This design was run with modified .lib files in place of the original ASAP7 PDK's. Gate delays, capacitances and power were changed (see the excerpt below), so these are not the results of the original ASAP7. The PDK's .lef, .gds and wire RC files are unchanged.

<file path="config.mk">
export PLATFORM = asap7
export DESIGN_NAME = multiplier_control_taint_track_nbit
export DESIGN_NICKNAME = d
export VERILOG_FILES = /design/src/rtl/multiplier_control_taint_track_nbit.sv
export SDC_FILE = /design/constraint.sdc
export NUM_CORES = 1
export LEC_CHECK = 0
export BUFFER_PORTS_ARGS = -buffer_cell BUFx2_ASAP7_75t_R
export CAP_MARGIN = 20
export CORE_MARGIN = 2
export CORE_UTILIZATION = 47
export CORNER = WC
export CTS_CLUSTER_SIZE = 8
export DETAILED_ROUTE_END_ITERATION = 6
export MAX_ROUTING_LAYER = M5
export PLACE_DENSITY_LB_ADDON = 0.08
export SYNTH_ARGS = -nofsm -noshare
export SYNTH_HDL_FRONTEND = slang
export SYNTH_SLANG_ARGS = --single-unit
export WC_NLDM_LIB_FILES = /design/modified/asap7sc7p5t_AO_RVT_SS_nldm_211120.lib /design/modified/asap7sc7p5t_INVBUF_RVT_SS_nldm_220122.lib /design/modified/asap7sc7p5t_OA_RVT_SS_nldm_211120.lib /design/modified/asap7sc7p5t_SIMPLE_RVT_SS_nldm_211120.lib /design/modified/asap7sc7p5t_SEQ_RVT_SS_nldm_220123.lib
</file>
<file path="constraint.sdc">
# times in ps, capacitances in fF
create_clock -name clk -period 612 [get_ports clk]
set_input_delay 30.6 -clock clk [delete_from_list [all_inputs] [get_ports clk]]
set_output_delay 30.6 -clock clk [all_outputs]
set_load 2 [all_outputs]
</file>
<file path="src/rtl/multiplier_control_taint_track_nbit.sv">
// Control FSM for a shift-add sequential multiplier with signed mode, abort
// and a sticky taint bit fed only by the multiplier bits actually examined.
module multiplier_control_taint_track_nbit #(
   parameter int WIDTH = 8,
   parameter int IDX_W = $clog2(WIDTH)
) (
   input  logic             clk,
   input  logic             rst,
   input  logic             start,
   input  logic             start_t,
   input  logic             signed_en,
   input  logic             signed_en_t,
   input  logic             abort,
   input  logic             abort_t,
   input  logic [WIDTH-1:0] multiplierReg,
   input  logic [WIDTH-1:0] multiplierReg_t,
   output logic             busy,
   output logic             productDone,
   output logic             mdld,
   output logic             mrld,
   output logic             rsclear,
   output logic             rsload,
   output logic             rssub,
   output logic             rsshr,
   output logic [IDX_W-1:0] bit_idx,
   output logic             busy_t,
   output logic             productDone_t,
   output logic             mdld_t,
   output logic             mrld_t,
   output logic             rsclear_t,
   output logic             rsload_t,
   output logic             rssub_t,
   output logic             rsshr_t,
   output logic             bit_idx_t
);

   typedef enum logic [2:0] {IDLE, INIT, ADD, SHIFT, DONE} state_t;

   localparam logic [IDX_W-1:0] K_LAST = IDX_W'(WIDTH - 1);

   state_t           state, state_nxt;
   logic [IDX_W-1:0] k, k_nxt, k_inc;
   logic             sgn, sgn_nxt;
   logic             st, st_nxt;

   assign k_inc = k + IDX_W'(1);

   // NOTE: sequential state uses non-blocking assignments so every register
   // samples the pre-edge values of the others.
   always_ff @(posedge clk or negedge rst) begin
      if (!rst) begin
         state <= IDLE;
         k     <= '0;
         sgn   <= 1'b0;
         st    <= 1'b0;
      end else begin
         state <= state_nxt;
         k     <= k_nxt;
         sgn   <= sgn_nxt;
         st    <= st_nxt;
      end
   end

   // NOTE: every variable gets a default before the case so no latch is inferred.
   always_comb begin
      state_nxt = state;
      k_nxt     = k;
      sgn_nxt   = sgn;
      st_nxt    = st | abort_t;   // abort taint counts in every busy cycle
      unique case (state)
         IDLE: begin
            st_nxt = st | start_t;
            if (start) begin
               state_nxt = INIT;
               sgn_nxt   = signed_en;
               st_nxt    = st | start_t | signed_en_t;
            end
         end
         INIT: begin
            k_nxt = '0;
            if (abort) begin
               state_nxt = IDLE;
            end else begin
               st_nxt    = st_nxt | multiplierReg_t[0];
               state_nxt = multiplierReg[0] ? ADD : SHIFT;
            end
         end
         ADD: begin
            if (abort) begin
               state_nxt = IDLE;
               k_nxt     = '0;
            end else begin
               state_nxt = SHIFT;
            end
         end
         SHIFT: begin
            if (abort) begin
               state_nxt = IDLE;
               k_nxt     = '0;
            end else if (k == K_LAST) begin
               state_nxt = DONE;
            end else begin
               k_nxt     = k_inc;
               st_nxt    = st_nxt | multiplierReg_t[k_inc];
               state_nxt = multiplierReg[k_inc] ? ADD : SHIFT;
            end
         end
         DONE: begin
            state_nxt = IDLE;
            k_nxt     = '0;
         end
         default: begin
            state_nxt = IDLE;
            k_nxt     = '0;
         end
      endcase
   end

   always_comb begin
      busy        = (state != IDLE);
      productDone = 1'b0;
      mdld        = 1'b0;
      mrld        = 1'b0;
      rsclear     = 1'b0;
      rsload      = 1'b0;
      rssub       = 1'b0;
      rsshr       = 1'b0;
      unique case (state)
         IDLE: ;
         INIT: begin
            mdld    = 1'b1;
            mrld    = 1'b1;
            rsclear = 1'b1;
         end
         ADD: begin
            // Two's-complement multiplier: the sign bit carries negative weight.
            if (sgn && (k == K_LAST)) rssub = 1'b1;
            else                      rsload = 1'b1;
         end
         SHIFT: rsshr = 1'b1;
         DONE: begin
            rsshr       = 1'b1;
            productDone = 1'b1;
         end
         default: ;
      endcase
   end

   assign bit_idx       = k;
   assign busy_t        = st;
   assign productDone_t = st;
   assign mdld_t        = st;
   assign mrld_t        = st;
   assign rsclear_t     = st;
   assign rsload_t      = st;
   assign rssub_t       = st;
   assign rsshr_t       = st;
   assign bit_idx_t     = st;

endmodule

</file>
<file path="asap7_excerpts/config.mk">
# Excerpt of asap7/config.mk
# The design's config.mk overrides what is set with ?=.
export DONT_USE_CELLS          = *x1p*_ASAP7* *xp*_ASAP7*
export DONT_USE_CELLS          += SDF* ICG*
export PLACE_DENSITY ?= 0.60
export MIN_ROUTING_LAYER       ?= M2
export MIN_CLK_ROUTING_LAYER   ?= M4
export MAX_ROUTING_LAYER       ?= M7
</file>
<file path="asap7_excerpts/tech.lef">
# Excerpt of asap7/lef/asap7_tech_1x_201209.lef
LAYER M2
  TYPE ROUTING ;
  DIRECTION HORIZONTAL ;
  WIDTH 0.018 ;
  PITCH 0.045 0.036 ;
END M2
LAYER M3
  TYPE ROUTING ;
  DIRECTION VERTICAL ;
  PITCH 0.036 ;
  WIDTH 0.018 ;
END M3
LAYER M4
  TYPE ROUTING ;
  DIRECTION HORIZONTAL ;
  PITCH 0.048 ;
  WIDTH 0.024 ;
END M4
LAYER M5
  TYPE ROUTING ;
  DIRECTION VERTICAL ;
  PITCH 0.048 ;
  WIDTH 0.024 ;
END M5
LAYER M6
  TYPE ROUTING ;
  DIRECTION HORIZONTAL ;
  PITCH 0.064 ;
  WIDTH 0.032 ;
END M6
LAYER M7
  TYPE ROUTING ;
  DIRECTION VERTICAL ;
  PITCH 0.064 ;
  WIDTH 0.032 ;
  TYPE ROUTING ;
  DIRECTION VERTICAL ;
END M7
# Excerpt of asap7/lef/asap7sc7p5t_28_R_1x_220121a.lef
SITE asap7sc7p5t
  CLASS CORE ;
  SIZE 0.054 BY 0.270 ;
END asap7sc7p5t
</file>
<file path="asap7_excerpts/setRC.tcl">
# Excerpt of asap7/setRC.tcl
# kohm/um and fF/um, for estimates until the routed wires are extracted.
set_layer_rc -layer M2 -resistance 4.62311E-02 -capacitance 1.84542E-01
set_layer_rc -layer M3 -resistance 3.63251E-02 -capacitance 1.53955E-01
set_layer_rc -layer M4 -resistance 2.03083E-02 -capacitance 1.89434E-01
set_layer_rc -layer M5 -resistance 1.93005E-02 -capacitance 1.71593E-01
set_layer_rc -layer M6 -resistance 1.18619E-02 -capacitance 1.76146E-01
set_layer_rc -layer M7 -resistance 1.25311E-02 -capacitance 1.47030E-01
set_wire_rc -signal -resistance 3.23151E-02 -capacitance 1.73323E-01
set_wire_rc -clock -resistance 5.13971E-02 -capacitance 1.44549E-01
</file>
<file path="asap7_excerpts/modified/cells.lib">
/* modified .lib (not the original values) */
/* An excerpt, not the whole library; the values are the modified ones that the flow read. Cells:
   for some kinds of gate, the type with the most instances after synthesis of run 1. Some cells of
   the worst setup path after layout of run 1 are included. Some of that path's arcs have their
   delay table, with only the index points near the path's slews and loads. The other tables are
   samples, cut to their first index points. Units and nominal conditions, the same in each file,
   are given once. Other cells, attributes and tables are omitted. */
/* /design/modified/asap7sc7p5t_AO_RVT_SS_nldm_211120.lib (modified) */
library (asap7sc7p5t_AO_RVT_SS_nldm_211120) {
  delay_model : table_lookup;
  capacitive_load_unit (1,ff);
  leakage_power_unit : "1pW";
  time_unit : "1ps";
  voltage_unit : "1V";
  input_threshold_pct_fall : 50;
  input_threshold_pct_rise : 50;
  nom_voltage : 0.63;
  output_threshold_pct_fall : 50;
  output_threshold_pct_rise : 50;
  slew_lower_threshold_pct_fall : 10;
  slew_lower_threshold_pct_rise : 10;
  slew_upper_threshold_pct_fall : 90;
  slew_upper_threshold_pct_rise : 90;
  lu_table_template (delay_template_7x7_x1) {
    variable_1 : input_net_transition;
    variable_2 : total_output_net_capacitance;
  }
  power_lut_template (power_template_7x7_x1) {
    variable_1 : input_transition_time;
    variable_2 : total_output_net_capacitance;
  }
  cell (AO21x1_ASAP7_75t_R) {
    area : 0.08748;
    leakage_power () {
      value : 1882.77;
    }
    pin (Y) {
      direction : output;
      function : "(A1 * A2) + (B)";
      timing () {
        related_pin : "A1";
        timing_sense : positive_unate;
        timing_type : combinational;
        cell_rise (delay_template_7x7_x1) {
          index_1 ("5, 10");
          index_2 ("0.72, 1.44, 2.88");
          values ( \
            "25.7569, 31.2378, 41.3358", \
            "27.075, 32.5591, 42.6556" \
          );
        }
      }
      internal_power () {
        related_pin : "B";
        when : "(!A1 * !A2)";
        rise_power (power_template_7x7_x1) {
          index_1 ("5, 10, 20");
          index_2 ("0.72, 1.44");
          values ( \
            "0.0949525, 0.0980674", \
            "0.0922021, 0.0954375", \
            "0.087145, 0.0900077" \
          );
        }
      }
    }
    pin (A1) {
      direction : input;
      capacitance : 0.411605;
    }
    pin (A2) {
      direction : input;
      capacitance : 0.422602;
    }
    pin (B) {
      direction : input;
      capacitance : 0.423313;
    }
  }
}
/* /design/modified/asap7sc7p5t_INVBUF_RVT_SS_nldm_220122.lib (modified) */
library (asap7sc7p5t_INVBUF_RVT_SS_nldm_211120) {
  lu_table_template (delay_template_7x7_x1) {
    variable_1 : input_net_transition;
    variable_2 : total_output_net_capacitance;
  }
  power_lut_template (power_template_7x7_x1) {
    variable_1 : input_transition_time;
    variable_2 : total_output_net_capacitance;
  }
  cell (BUFx2_ASAP7_75t_R) {
    area : 0.0729;
    leakage_power () {
      value : 4073.54;
    }
    pin (Y) {
      direction : output;
      function : "A";
      timing () {
        related_pin : "A";
        timing_sense : positive_unate;
        timing_type : combinational;
        cell_rise (delay_template_7x7_x1) {
          index_1 ("10, 20, 40");
          index_2 ("1.44, 2.88");
          values ( \
            "34.1955, 41.1133", \
            "38.8661, 45.7215", \
            "47.7126, 54.5947" \
          );
        }
      }
      internal_power () {
        related_pin : "A";
        rise_power (power_template_7x7_x1) {
          index_1 ("5, 10");
          index_2 ("1.44, 2.88");
          values ( \
            "0.135565, 0.141739", \
            "0.133691, 0.139658" \
          );
        }
      }
    }
    pin (A) {
      direction : input;
      capacitance : 0.430525;
    }
  }
  cell (INVx1_ASAP7_75t_R) {
    area : 0.04374;
    leakage_power () {
      value : 1782.04;
    }
    pin (Y) {
      direction : output;
      function : "!A";
      timing () {
        related_pin : "A";
        timing_sense : negative_unate;
        timing_type : combinational;
        cell_rise (delay_template_7x7_x1) {
          index_1 ("5, 10, 20");
          index_2 ("0.72, 1.44");
          values ( \
            "13.8111, 20.3264", \
            "16.2706, 22.8309", \
            "21.1419, 27.84" \
          );
        }
      }
    }
    pin (A) {
      direction : input;
      capacitance : 0.44565;
    }
  }
}
/* /design/modified/asap7sc7p5t_OA_RVT_SS_nldm_211120.lib (modified) */
library (asap7sc7p5t_OA_RVT_SS_nldm_211120) {
  lu_table_template (delay_template_7x7_x1) {
    variable_1 : input_net_transition;
    variable_2 : total_output_net_capacitance;
  }
  cell (OA211x2_ASAP7_75t_R) {
    area : 0.11664;
    leakage_power () {
      value : 3860.92;
    }
    pin (Y) {
      direction : output;
      function : "(A1 * B * C) + (A2 * B * C)";
      timing () {
        related_pin : "A1";
        timing_sense : positive_unate;
        timing_type : combinational;
        cell_rise (delay_template_7x7_x1) {
          index_1 ("5, 10");
          index_2 ("1.44, 2.88");
          values ( \
            "52.9675, 62.1018", \
            "54.91, 64.0219" \
          );
        }
      }
    }
    pin (A1) {
      direction : input;
      capacitance : 0.452518;
    }
    pin (A2) {
      direction : input;
      capacitance : 0.481403;
    }
    pin (B) {
      direction : input;
      capacitance : 0.364942;
    }
    pin (C) {
      direction : input;
      capacitance : 0.375156;
    }
  }
}
/* /design/modified/asap7sc7p5t_SIMPLE_RVT_SS_nldm_211120.lib (modified) */
library (asap7sc7p5t_SIMPLE_RVT_SS_nldm_211120) {
  lu_table_template (delay_template_7x7_x1) {
    variable_1 : input_net_transition;
    variable_2 : total_output_net_capacitance;
  }
  cell (AND3x1_ASAP7_75t_R) {
    area : 0.08748;
    leakage_power () {
      value : 2110.92;
    }
    pin (Y) {
      direction : output;
      function : "(A * B * C)";
    }
    pin (A) {
      direction : input;
      capacitance : 0.587075;
    }
    pin (B) {
      direction : input;
      capacitance : 0.546912;
    }
    pin (C) {
      direction : input;
      capacitance : 0.546067;
    }
  }
  cell (AND4x2_ASAP7_75t_R) {
    area : 0.11664;
    pin (Y) {
      direction : output;
      function : "(A * B * C * D)";
      timing () {
        related_pin : "D";
        timing_sense : positive_unate;
        timing_type : combinational;
        cell_rise (delay_template_7x7_x1) {
          index_1 ("40, 80");
          index_2 ("1.44, 2.88");
          values ( \
            "66.9385, 75.3851", \
            "73.67, 82.2434" \
          );
        }
      }
    }
    pin (A) {
      direction : input;
      capacitance : 0.590552;
    }
    pin (B) {
      direction : input;
      capacitance : 0.545855;
    }
    pin (C) {
      direction : input;
      capacitance : 0.541972;
    }
    pin (D) {
      direction : input;
      capacitance : 0.560882;
    }
  }
  cell (NAND2x1_ASAP7_75t_R) {
    area : 0.08748;
    leakage_power () {
      value : 1703.23;
    }
    pin (Y) {
      direction : output;
      function : "(!A) + (!B)";
      timing () {
        related_pin : "A";
        timing_sense : negative_unate;
        timing_type : combinational;
        cell_rise (delay_template_7x7_x1) {
          index_1 ("5, 10, 20");
          index_2 ("0.72, 1.44");
          values ( \
            "22.7953, 30.0233", \
            "25.2991, 32.5893", \
            "30.6865, 37.9324" \
          );
        }
      }
    }
    pin (A) {
      direction : input;
      capacitance : 0.878654;
    }
    pin (B) {
      direction : input;
      capacitance : 0.878222;
    }
  }
  cell (NOR2x1_ASAP7_75t_R) {
    area : 0.08748;
    leakage_power () {
      value : 2164.05;
    }
    pin (Y) {
      direction : output;
      function : "(!A * !B)";
      timing () {
        related_pin : "B";
        timing_sense : negative_unate;
        timing_type : combinational;
        cell_rise (delay_template_7x7_x1) {
          index_1 ("20, 40, 80");
          index_2 ("1.44, 2.88, 5.76");
          values ( \
            "29.321, 42.2571, 67.6108", \
            "37.0694, 51.0052, 76.3361", \
            "46.6338, 65.4976, 94.2868" \
          );
        }
      }
    }
    pin (A) {
      direction : input;
      capacitance : 0.695752;
    }
    pin (B) {
      direction : input;
      capacitance : 0.707184;
    }
  }
  cell (OR3x1_ASAP7_75t_R) {
    area : 0.08748;
    leakage_power () {
      value : 1526.21;
    }
    pin (Y) {
      direction : output;
      function : "(A) + (B) + (C)";
      timing () {
        related_pin : "C";
        timing_sense : positive_unate;
        timing_type : combinational;
        cell_fall (delay_template_7x7_x1) {
          index_1 ("80, 160");
          index_2 ("1.44, 2.88, 5.76");
          values ( \
            "102.242, 117.542, 143.552", \
            "116.331, 132.413, 159.116" \
          );
        }
      }
    }
    pin (A) {
      direction : input;
      capacitance : 0.488769;
    }
    pin (B) {
      direction : input;
      capacitance : 0.454704;
    }
    pin (C) {
      direction : input;
      capacitance : 0.455167;
    }
  }
  cell (TIEHIx1_ASAP7_75t_R) {
    area : 0.04374;
    leakage_power () {
      value : 2.08776;
    }
    pin (H) {
      direction : output;
      function : "1";
    }
  }
}
/* /design/modified/asap7sc7p5t_SEQ_RVT_SS_nldm_220123.lib (modified) */
library (asap7sc7p5t_SEQ_RVT_SS_nldm_220123) {
  lu_table_template (delay_template_7x7) {
    variable_1 : input_net_transition;
    variable_2 : total_output_net_capacitance;
  }
  power_lut_template (passive_power_template_7x1) {
    variable_1 : input_transition_time;
  }
  cell (DFFASRHQNx1_ASAP7_75t_R) {
    area : 0.37908;
    leakage_power () {
      value : 5846.41;
    }
    pin (QN) {
      direction : output;
      function : "IQN";
      timing () {
        related_pin : "CLK";
        timing_sense : non_unate;
        timing_type : rising_edge;
        cell_fall (delay_template_7x7) {
          index_1 ("20, 40, 80");
          index_2 ("5.76, 11.52");
          values ( \
            "141.676, 177.299", \
            "149.197, 184.859", \
            "161.268, 196.935" \
          );
        }
      }
    }
    pin (CLK) {
      direction : input;
      capacitance : 0.420963;
      internal_power () {
        when : "(!D * !RESETN * !SETN * !QN)";
        rise_power (passive_power_template_7x1) {
          index_1 ("5, 10, 20");
          values ( \
            "0.375714, 0.372932, 0.368525" \
          );
        }
      }
    }
    pin (D) {
      direction : input;
      capacitance : 0.511977;
    }
    pin (RESETN) {
      direction : input;
      capacitance : 0.682904;
    }
    pin (SETN) {
      direction : input;
      capacitance : 0.995618;
    }
    ff (IQN,IQNN) {
      clear : "!SETN";
      clocked_on : "CLK";
      next_state : "!D";
      preset : "!RESETN";
    }
  }
}
</file>
# results with the modified .lib
# Word-level counts from Yosys, hierarchy flattened

Index checks and enable logic that the tools add are counted.
W data, S select, Z words.

Register bits after elaboration: 8
Latch bits: 0
Bits in writable memories: 0
Bits in read-only memories: 0
Word-level logic and storage cells: 54
Memories: 0

Add/subtract/negate cells: 1
Multiply operators: 0
Divide/modulo/power cells: 0
Magnitude comparators: 1
Equal/unequal tests: 8
Shift-type cells: 0
Mux-type cells: 28
Bitwise gates (word level): 6
Reduce and logical (&&, ||, !) cells: 6

Operators by type and width:

| kind                  | number |
|---|---|
| $mux W3               | 6 |
| $mux W1               | 15 |
| $pmux W3 S4           | 1 |
| $pmux W3 S3           | 1 |
| $bmux W1 S3           | 2 |
| $eq A3 B2 Y1 const B  | 2 |
| $eq A3 B3 Y1 const B  | 2 |
| $or A1 B1 Y1          | 5 |
| $lt A3 B4 Y1 const B  | 1 |
| $mux W2               | 2 |
| $ne A2 B2 Y1 const B  | 2 |
| $add A3 B1 Y3 const B | 1 |
| $eq A3 B1 Y1 const B  | 1 |
| $logic_not A3 Y1      | 1 |
| $ne A3 B3 Y1 const B  | 1 |
| $pmux W1 S3           | 1 |
| $reduce_and A3 Y1     | 1 |
| $reduce_bool A3 Y1    | 1 |
| $reduce_and A2 Y1     | 1 |
| $reduce_or A2 Y1      | 1 |
| $logic_and A1 B1 Y1   | 1 |
| $not A1 Y1            | 1 |

# Depth between registers and ports, before layout

Gate-level depths: netlist of run 1.

Depth in word-level cells: 7
Depth in mapped cells: 8

# Worst setup path before layout of run 1

No wires, ideal clock.

Path type: register to register
Start point: register state[1]
End point: register st (netlist: bit_idx_t)
Library setup time: 12.2 ps
Arrival: 453.4 ps
Setup slack: 146.3 ps
Cell stages (with the launch flop): 9
Path buffers: 3
Period minus slack after synthesis: 465.7 ps
Path through: DFFASRHQNx1 -> BUFx12f -> INVx5 -> OR3x1 -> BUFx6f -> AO221x1 -> OR2x2 -> AO21x1 -> BUFx6f

Word-level cells in the longest chain between the ends: 2

Ends and longest elaborated chain:

| what                                       | line | text |
|---|---|---|
| start, declared                            | 41   | `state_t state, state_nxt;` |
| start signal, assigned                     | 57   | `state <= state_nxt;` |
| $eq A3 B2 Y1, or another cell as far along | 70   | `unique case (state)` |
| $pmux W1 S3 (*)                            | 70   |  |
| net st_nxt                                 | 44   | `logic st, st_nxt;` |
| end signal, assigned                       | 60   | `st <= st_nxt;` |
| end, declared                              | 44   |  |

Mark *: on every way through the listed nets, which the timed path passes. The rest lies on a longest branch.
A chain may end at the register's enable or synchronous reset.

# Final worst setup path of run 1

Start point: register k[1] (netlist: bit_idx[1])
End point: output rssub

Word-level cells in the longest chain between the ends: 4

Ends and longest elaborated chain:

| what                   | line | text |
|---|---|---|
| start, declared        | 42   | `logic [IDX_W-1:0] k, k_nxt, k_inc;` |
| start signal, assigned | 58   | `k <= k_nxt;` |
| $eq A3 B3 Y1           | 137  | `if (sgn && (k == K_LAST)) rssub = 1'b1;` |
| $logic_and A1 B1 Y1    | 137  |  |
| $mux W1                | 137  |  |
| $mux W1                | 128  | `unique case (state)` |
| end, declared          | 23   | `output logic rssub,` |

No other way between the ends.

# The excerpt's cells in the synthesized netlist of run 1

Instances and area:

| cell type        | number | area (µm²) |
|---|---|---|
| BUFx2            | 15     | 1.094 |
| INVx1            | 10     | 0.437 |
| AO21x1           | 9      | 0.787 |
| DFFASRHQNx1      | 8      | 3.033 |
| OR3x1            | 8      | 0.700 |
| NOR2x1           | 6      | 0.525 |
| AND3x1           | 5      | 0.437 |
| NAND2x1          | 5      | 0.437 |
| OA211x2          | 4      | 0.467 |
| AND4x2           | 2      | 0.233 |
| TIEHIx1          | 1      | 0.044 |
| other types (14) | 27     | 3.047 |
| all cells        | 100    | 11.241 |

# Cell delays on the worst setup path of the routed design of run 1

Extracted parasitics: loads include the wires, and delays are computed at the effective capacitance, not at the whole load.

Path type: register to output
Launch clock arrival: 71.3 ps

Arc by arc:

| cell type   | pins      | edge in and out | wire delay to the input (ps) | slew at the input (ps) | fanout | load (fF) | arc delay (ps) |
|---|---|---|---|---|---|---|---|
| DFFASRHQNx1 | CLK to QN | rise to fall    | 0.0                          | 31.0                   | 15     | 10.29     | 172.5 |
| OR3x1       | C to Y    | fall to fall    | 2.3                          | 150.0                  | 3      | 2.24      | 123.4 |
| NOR2x1      | B to Y    | fall to rise    | 0.2                          | 62.1                   | 2      | 1.59      | 44.0 |
| AND4x2      | D to Y    | rise to rise    | 0.2                          | 57.1                   | 1      | 0.48      | 64.2 |
| BUFx2       | A to Y    | rise to rise    | 0.0                          | 24.8                   | 1      | 2.21      | 44.5 |

Arrival: 522.8 ps
Required time: 581.4 ps
Setup slack: 58.6 ps

# results with the modified .lib
==> flow_results.org, run 1 <==
** Cells and area
- Non-filler cells in the finished layout :: 169
- Of the cells placed in the final design, the portion with a size suffix greater than 1 is 0.504.
- 0 antenna diodes ended up in the layout.
- Final-stage net count :: 161
- Relative to the synthesized area, the layout overhead comes to 25.8%.
- The top cell types in the final layout, fill and taps aside, are 49 x BUFx2, 10 x INVx1, 9 x AO21x1.
- Summing all flip-flop and latch instances after layout gives 3.03 µm².
- Leaving out fill and tap cells, the most frequent cell in the layout is BUFx2.
- The layout has 150 filler cells.
- Area of the multi-input gates :: 5.41 µm²

** Die
- 44 I/O pins were placed.
- The die covers 79.0 µm².
- The initialized floorplan defines 17 standard-cell rows.
- The initial utilization of the core area, before any placement, comes to 0.510.
- The core region is 22.1 µm².
- In this run the horizontal extent of the chip is 8.89 µm.
- The die is 8.89 µm tall.

** Detailed routing
- After detailed routing, the total wire length is 280 µm.
- Residual antenna-violating net count after detailed routing :: 0
- The first routing iteration left 24 violations.
- Length of routed M4 wiring :: 35 µm
- The pre-antenna-repair detailed-routing pass consisted of 2 iterations.
- Dividing the detail-routed wire length by the instance count gives 1.66 µm.
- Length of routed wiring on M2 :: 93 µm
- Highest metal used :: M5
- For this block, the via count after detailed routing is 976.
- Count of unresolved DRC violations after routing :: 0
- M3 wirelength from detailed routing :: 117 µm
- Drt via density :: 5.78

** Place
- Summed over all nets, the half-perimeter wirelength after detailed placement is 239 µm.
- At the end of routability-driven placement, the weighted congestion stood at 0.563.
- Count of buffers inserted at the top-level ports :: 43
- Worst slack after detailed placement :: 134 ps
- Placed Instances :: 163

** Logic synthesis
- Register bit total from synthesis :: 8
- Area share of the largest cell type after synthesis :: 0.270
- After synthesis, the mean cell area works out to 0.112 µm².
- For this run, the number of Yosys warnings is 1.
- Number of unique standard cell types used by synthesis :: 25
- The synthesized design spends more area on one cell type than any other, namely DFFASRHQNx1.
- Summed instance area of the synthesized netlist :: 11.2 µm²
- Yosys attributes the largest share of cell area to DFFASRHQNx1 27%, BUFx2 9.7%, AO21x1 7.0%.
- Proportion of synthesized chip area in sequential cells :: 0.270
- The cell count after synthesis came out at 100.

** Global route
- Maximum number of pins on one net before global-route repair :: 16
- Total routing usage reported by global routing :: 0.0569
- The first global-routing pass estimated 439 µm of wire.
- For this run the aggregate overflow at the end of global routing stands at 0.
- Number of global-route vias before repair :: 1021

** Critical path
- The worst setup path is launched from a register.
- The worst setup path is captured at a primary output.
- The setup path with the least slack is of type reg -> out.
- For the worst setup path, the data required time is 581 ps.
- Maximum fanout encountered on the critical timing path :: 15
- Critical path arrival :: 523 ps

** CTS
- CTS clk-pin slew, worst paths :: 31 ps
- The clock reaches the later pin of the worst-skew pair after 72 ps.
- After clock tree synthesis, the setup repair step added 0 buffers.
- Clock buffer count from CTS :: 3
- Clock tree synthesis found a total of 8 sinks.
- H-tree levels :: 1
- TritonCTS clock tree :: done
- Number of cells upsized or downsized after cts :: 0
- Buffers inserted to repair hold after CTS numbered 3.
- Clock Tree Buf Depth :: 2
- In this run the clock root is driven by a BUFx2.

** STA
- Setup tns final :: 0 ps
- Final Max Tran Viols :: 0
- Headroom to the max-slew limit :: 0.419
- Pin slew with the least headroom to its limit :: 186 ps
- Counting I/O delays and the setup requirement, the final critical path takes 553 ps.
- Static timing analysis puts the maximum clock frequency at 1810 MHz.
- RSZ-0062 raised after global routing :: false
- Count of endpoints failing hold in the final timing report :: 0
- Final cycle utilization of the critical path :: 0.904
- Post-route setup slack :: 58.6 ps
- On the final layout, the worst clock skew is 3.66 ps.
- Setup violations remaining at the end of the flow were counted as 0.

** Power and ir drop
- Dividing total power by cell area gives a power density of 5220 nW/µm².
- IR analysis of the VDD net gives a maximum drop of 2.46 mV.
- The analysis attributes to cell leakage a power of 284 nW.

** Min path
- The min-delay analysis places its worst path in the category in -> reg.

** Run status
- Status :: completed

** Run
- Max capacitance violation total :: 0
==> logic make-up after synthesis <==
family                 share of synthesized area
AO/OA/AOI/OAI                              0.206
flip-flops                                 0.270
other                                    0.00389
AND/OR/NAND/NOR                            0.275
buffers and inverters                      0.245
==> synth_stat cells (all sizes together) <==
cell type,count
OR2,2
OA21,4
INV,13
AND3,5
OA211,4
AO221,1
AO22,1
AND2,2
TIEHI,1
OA22,1
AND4,6
OR3,8
BUF,22
AO21,9
DFFASRHQN,8
AO32,2
NAND2,5
NOR2,6
==> sequential cells by signal, summed over array words and instances, names as in the netlist <==
| signal | count |
|---|---|
| sgn | 1 |
| bit_idx_t | 1 |
| bit_idx | 3 |
| state | 3 |
==> worst max-delay path: stages, from the launching register on <==
cell	delay [ps]
DFFASRHQNx1	172
OR3x1	123
NOR2x1	44
AND4x2	64
BUFx2	45
==> report_power, final <==
part           internal, mW  switching (mW)  total (mW)
Sequential           0.0232         0.00556      0.0288
Clock               0.00384         0.00396     0.00780
Combinational        0.0224          0.0146      0.0372
==> through the flow <==
| stage | total power, mW | area [µm²] | hold WS, ps | utilization |
|---|---|---|---|---|
| finish | 0.0739 | 14.1 | 13.8 | 0.641 |
| global route | 0.0766 | 14.1 | 11.5 | 0.641 |
| CTS | 0.0742 | 14.1 | 11.4 | 0.641 |
| detailed placement | 0.0664 | 13.7 | 42.5 | 0.621 |
| global placement | 0.0663 | 13.7 | 41.8 | 0.621 |
| floorplan | 0.0662 | 11.5 | -0.190 | - |
==> worst paths after layout <==
check	endpoint	from	slack (ps)	cells past startpoint
max in group asynchronous	bit_idx[2]	rst	567	3
worst min-delay path	state[1]	abort	14	3
worst min register to register	sgn	sgn	133	2
worst max register to register	state[0]	bit_idx[1]	131	5
worst max-delay path	rssub	bit_idx[1]	59	4
min in group asynchronous	sgn	rst	19	3
==> layout make-up <==
cell class / count / area share
Clock buffer: 3 / 0.0155
Inverter: 13 / 0.0495
Multi-Input combinational cell: 56 / 0.382
Sequential cell: 8 / 0.214
Tap cell: 34 / 0.0701
Tie cell: 8 / 0.0247
Timing Repair Buffer: 47 / 0.243
==> metal layers <==
metal  track usage  up-vias
M1               -      385
M2          0.0801      490
M3          0.0791       71
M4          0.0271       30
M5          0.0306        0
M6               -        0
M7               -        -
Power figures use the tool's default switching activity.
==> run 2, diff against run 1 <==
CORE_ASPECT_RATIO = 0.7   (was default)
CORE_UTILIZATION = 40   (was 47)
GPL_TIMING_DRIVEN = 0   (was default)
# results with the modified .lib
==> flow_results.org, run 2 (synthesis gave the netlist of run 1 again) <==
** CTS
- Clock latency on the worst-skew pair, taken at its later pin, is 71 ps.
- CTS saw 8 sinks.
- CTS Hold Bufs :: 2
- Clock Tree Buf Depth :: 2
- TritonCTS built the clock tree.
- Root Buffer Master :: BUFx2
- Once the clock tree was built, the resizer swapped 0 gates to a different size.
- Buffers added to address setup during post-CTS repair amount to 0.
- CTS clk-pin slew, worst paths :: 27 ps
- CTS built an H-tree with a depth of 1.
- Counting the buffers created by CTS gives 3.

** STA
- Setup violation total in the final timing report :: 0
- RSZ-0062 raised after global routing :: false
- Based on the critical path, the design can be clocked at up to 1750 MHz.
- Post-route setup slack :: 41.9 ps
- Final cycle utilization of the critical path :: 0.931
- The final number of hold-violating endpoints came to 0.
- Measured against its own limit, the worst slew margin works out to 0.654.
- Final Max Tran Viols :: 0
- At the pin with the least slew margin, the transition time is 111 ps.
- On the final layout, the worst hold slack is 14.7 ps.
- Setup tns final :: 0 ps
- The smallest clock period supported by the final layout is computed as 570 ps.
- Clock skew after layout :: 4.49 ps

** Die
- Standard-cell row count :: 15
- The floorplan step set the die width to 10.3 µm.
- In this run the standard cell core region covers 25.4 µm².
- The floorplan step defined a die boundary enclosing 87.2 µm².
- In this run the vertical extent of the chip is 8.44 µm.
- For this configuration, the core starts out at a cell density of 0.443.
- 44 I/O pins were placed.

** Cells and area
- Commonest non-fill, non-tap cell in the layout :: BUFx2
- Relative to the synthesized area, the layout overhead comes to 41.6%.
- Of the cells placed in the final design, the portion with a size suffix greater than 1 is 0.568.
- After filler insertion, the fill cell instance count of the layout stands at 156.
- In the layout the commonest cells are 63 x BUFx2, 10 x INVx1, 9 x AO21x1.
- Post-route design area :: 15.9 µm²
- Antenna diodes :: 0
- At the end of the flow, the number of nets in the layout was 181.
- Finished Core Util :: 0.628

** Critical path
- Endpoint type of the worst setup path :: primary output
- Largest stage delay on the critical path :: 107 ps
- Most frequent cell on the critical path :: BUFx3
- Worst EP required :: 581 ps
- In this run the worst path has a maximum fanout of 10.
- The worst setup path is of the reg -> out kind.
- Critical path launch point type :: register
- Slowest stage cell on the critical path :: OR3x1
- Cell-by-cell listing of the critical path :: BUFx3, BUFx3, OR3x1, NOR2x1, AND4x2, BUFx2
- Critical path arrival :: 539 ps

** Global route
- The first global-routing pass estimated 459 µm of wire.
- Entering global routing, the biggest net connects 11 pins.
- Number of global-route vias before repair :: 1026
- M4 Use GR :: 0.0222
- Across every metal layer, demand over resource in global routing totals 0.0535.
- In the global route stage, M2 resource usage came out at 0.0795.
- The global routing stage identified its most utilized layer as M2.
- M3 Track Usage GR :: 0.0641
- Total congestion overflow after global routing :: 0

** Detailed routing
- Drt via density :: 5.55
- Count of unresolved DRC violations after routing :: 0
- Once detail routing completed, the nets flagged for antenna violations numbered 0.
- Dividing the detail-routed wire length by the instance count gives 1.56 µm.
- Sum of routed wire length over all layers :: 288 µm
- First DRT Iteration DRCs :: 21
- For this block, the via count after detailed routing is 1027.
- The first TritonRoute pass finished after 4 iterations.

** Place
- Count of buffers inserted at the top-level ports :: 43
- HPWL reported at the end of detailed placement :: 255 µm
- At the end of routability-driven placement, the weighted congestion stood at 0.542.
- Placed cell areas :: 15.6 µm²
- At the placement stage, the worst setup path has a slack of 119 ps.

** Power and ir drop
- Static Leakage :: 376 nW
- Power spread over the standard cell area amounts to 5240 nW/µm².
- The worst-case IR drop observed on VDD is 1.48 mV.

** Run status
- Status :: completed

** Min path
- Min-Delay Path Class :: in -> reg

** Run
- Max capacitance violation total :: 0
run 2: cell count changes in the layout (fill, tap and decap cells not counted):
cell / previous run / this run
BUFx2: 49 / 63
BUFx6f: 0 / 3
BUFx3: 1 / 3
BUFx12f: 0 / 1
run 2: cell type report:
cell class / count / area [µm²] / share of cell area
tie: 8 / 0.350 / 0.0220
clock buffer: 3 / 0.219 / 0.0137
timing repair buffer: 45 / 3.28 / 0.206
multi-input combinational: 56 / 5.41 / 0.340
sequential: 8 / 3.03 / 0.190
tap: 30 / 0.875 / 0.0549
buffer: 22 / 2.06 / 0.129
inverter: 13 / 0.700 / 0.0440
run 2: layer usage:
layer,wire length (µm),share of wire,vias up
M5,54,0.19,0
M6,0,0,0
M2,101,0.35,495
M3,108,0.38,72
M4,25,0.087,35
M7,0,0,-
M1,-,-,425
run 2: worst paths after layout:
kind,start,to,slack (ps),depth (start not counted)
max in group asynchronous,rst,bit_idx_t,562,3
worst max register to register,bit_idx[1],bit_idx[1],118,6
min in group asynchronous,rst,state[2],23,3
worst min register to register,state[0],state[1],160,3
worst min-delay path,abort,state[1],15,3
worst max-delay path,bit_idx[1],rssub,42,6
run 2: per-stage QoR:
stage	std cells	total power, mW
after global routing	185	0.0864
final	185	0.0835
after CTS	185	0.0838
after detailed placement	180	0.0765
after global placement	180	0.0762
after floorplan	107	0.0662
run 2: critical path, delay by kind of cell, from the launching register on:
family                 cells  cell delay [ps]
and+or+nand+nor            3              213
DFF                        1               96
buffers and inverters      3              158
run 2: where the power goes:
group / internal [mW] / switching (mW) / leakage [nW]
clock: 0.00382 / 0.00353 / 6.11
combinational: 0.0304 / 0.0207 / 344
sequential: 0.0233 / 0.00135 / 25.4
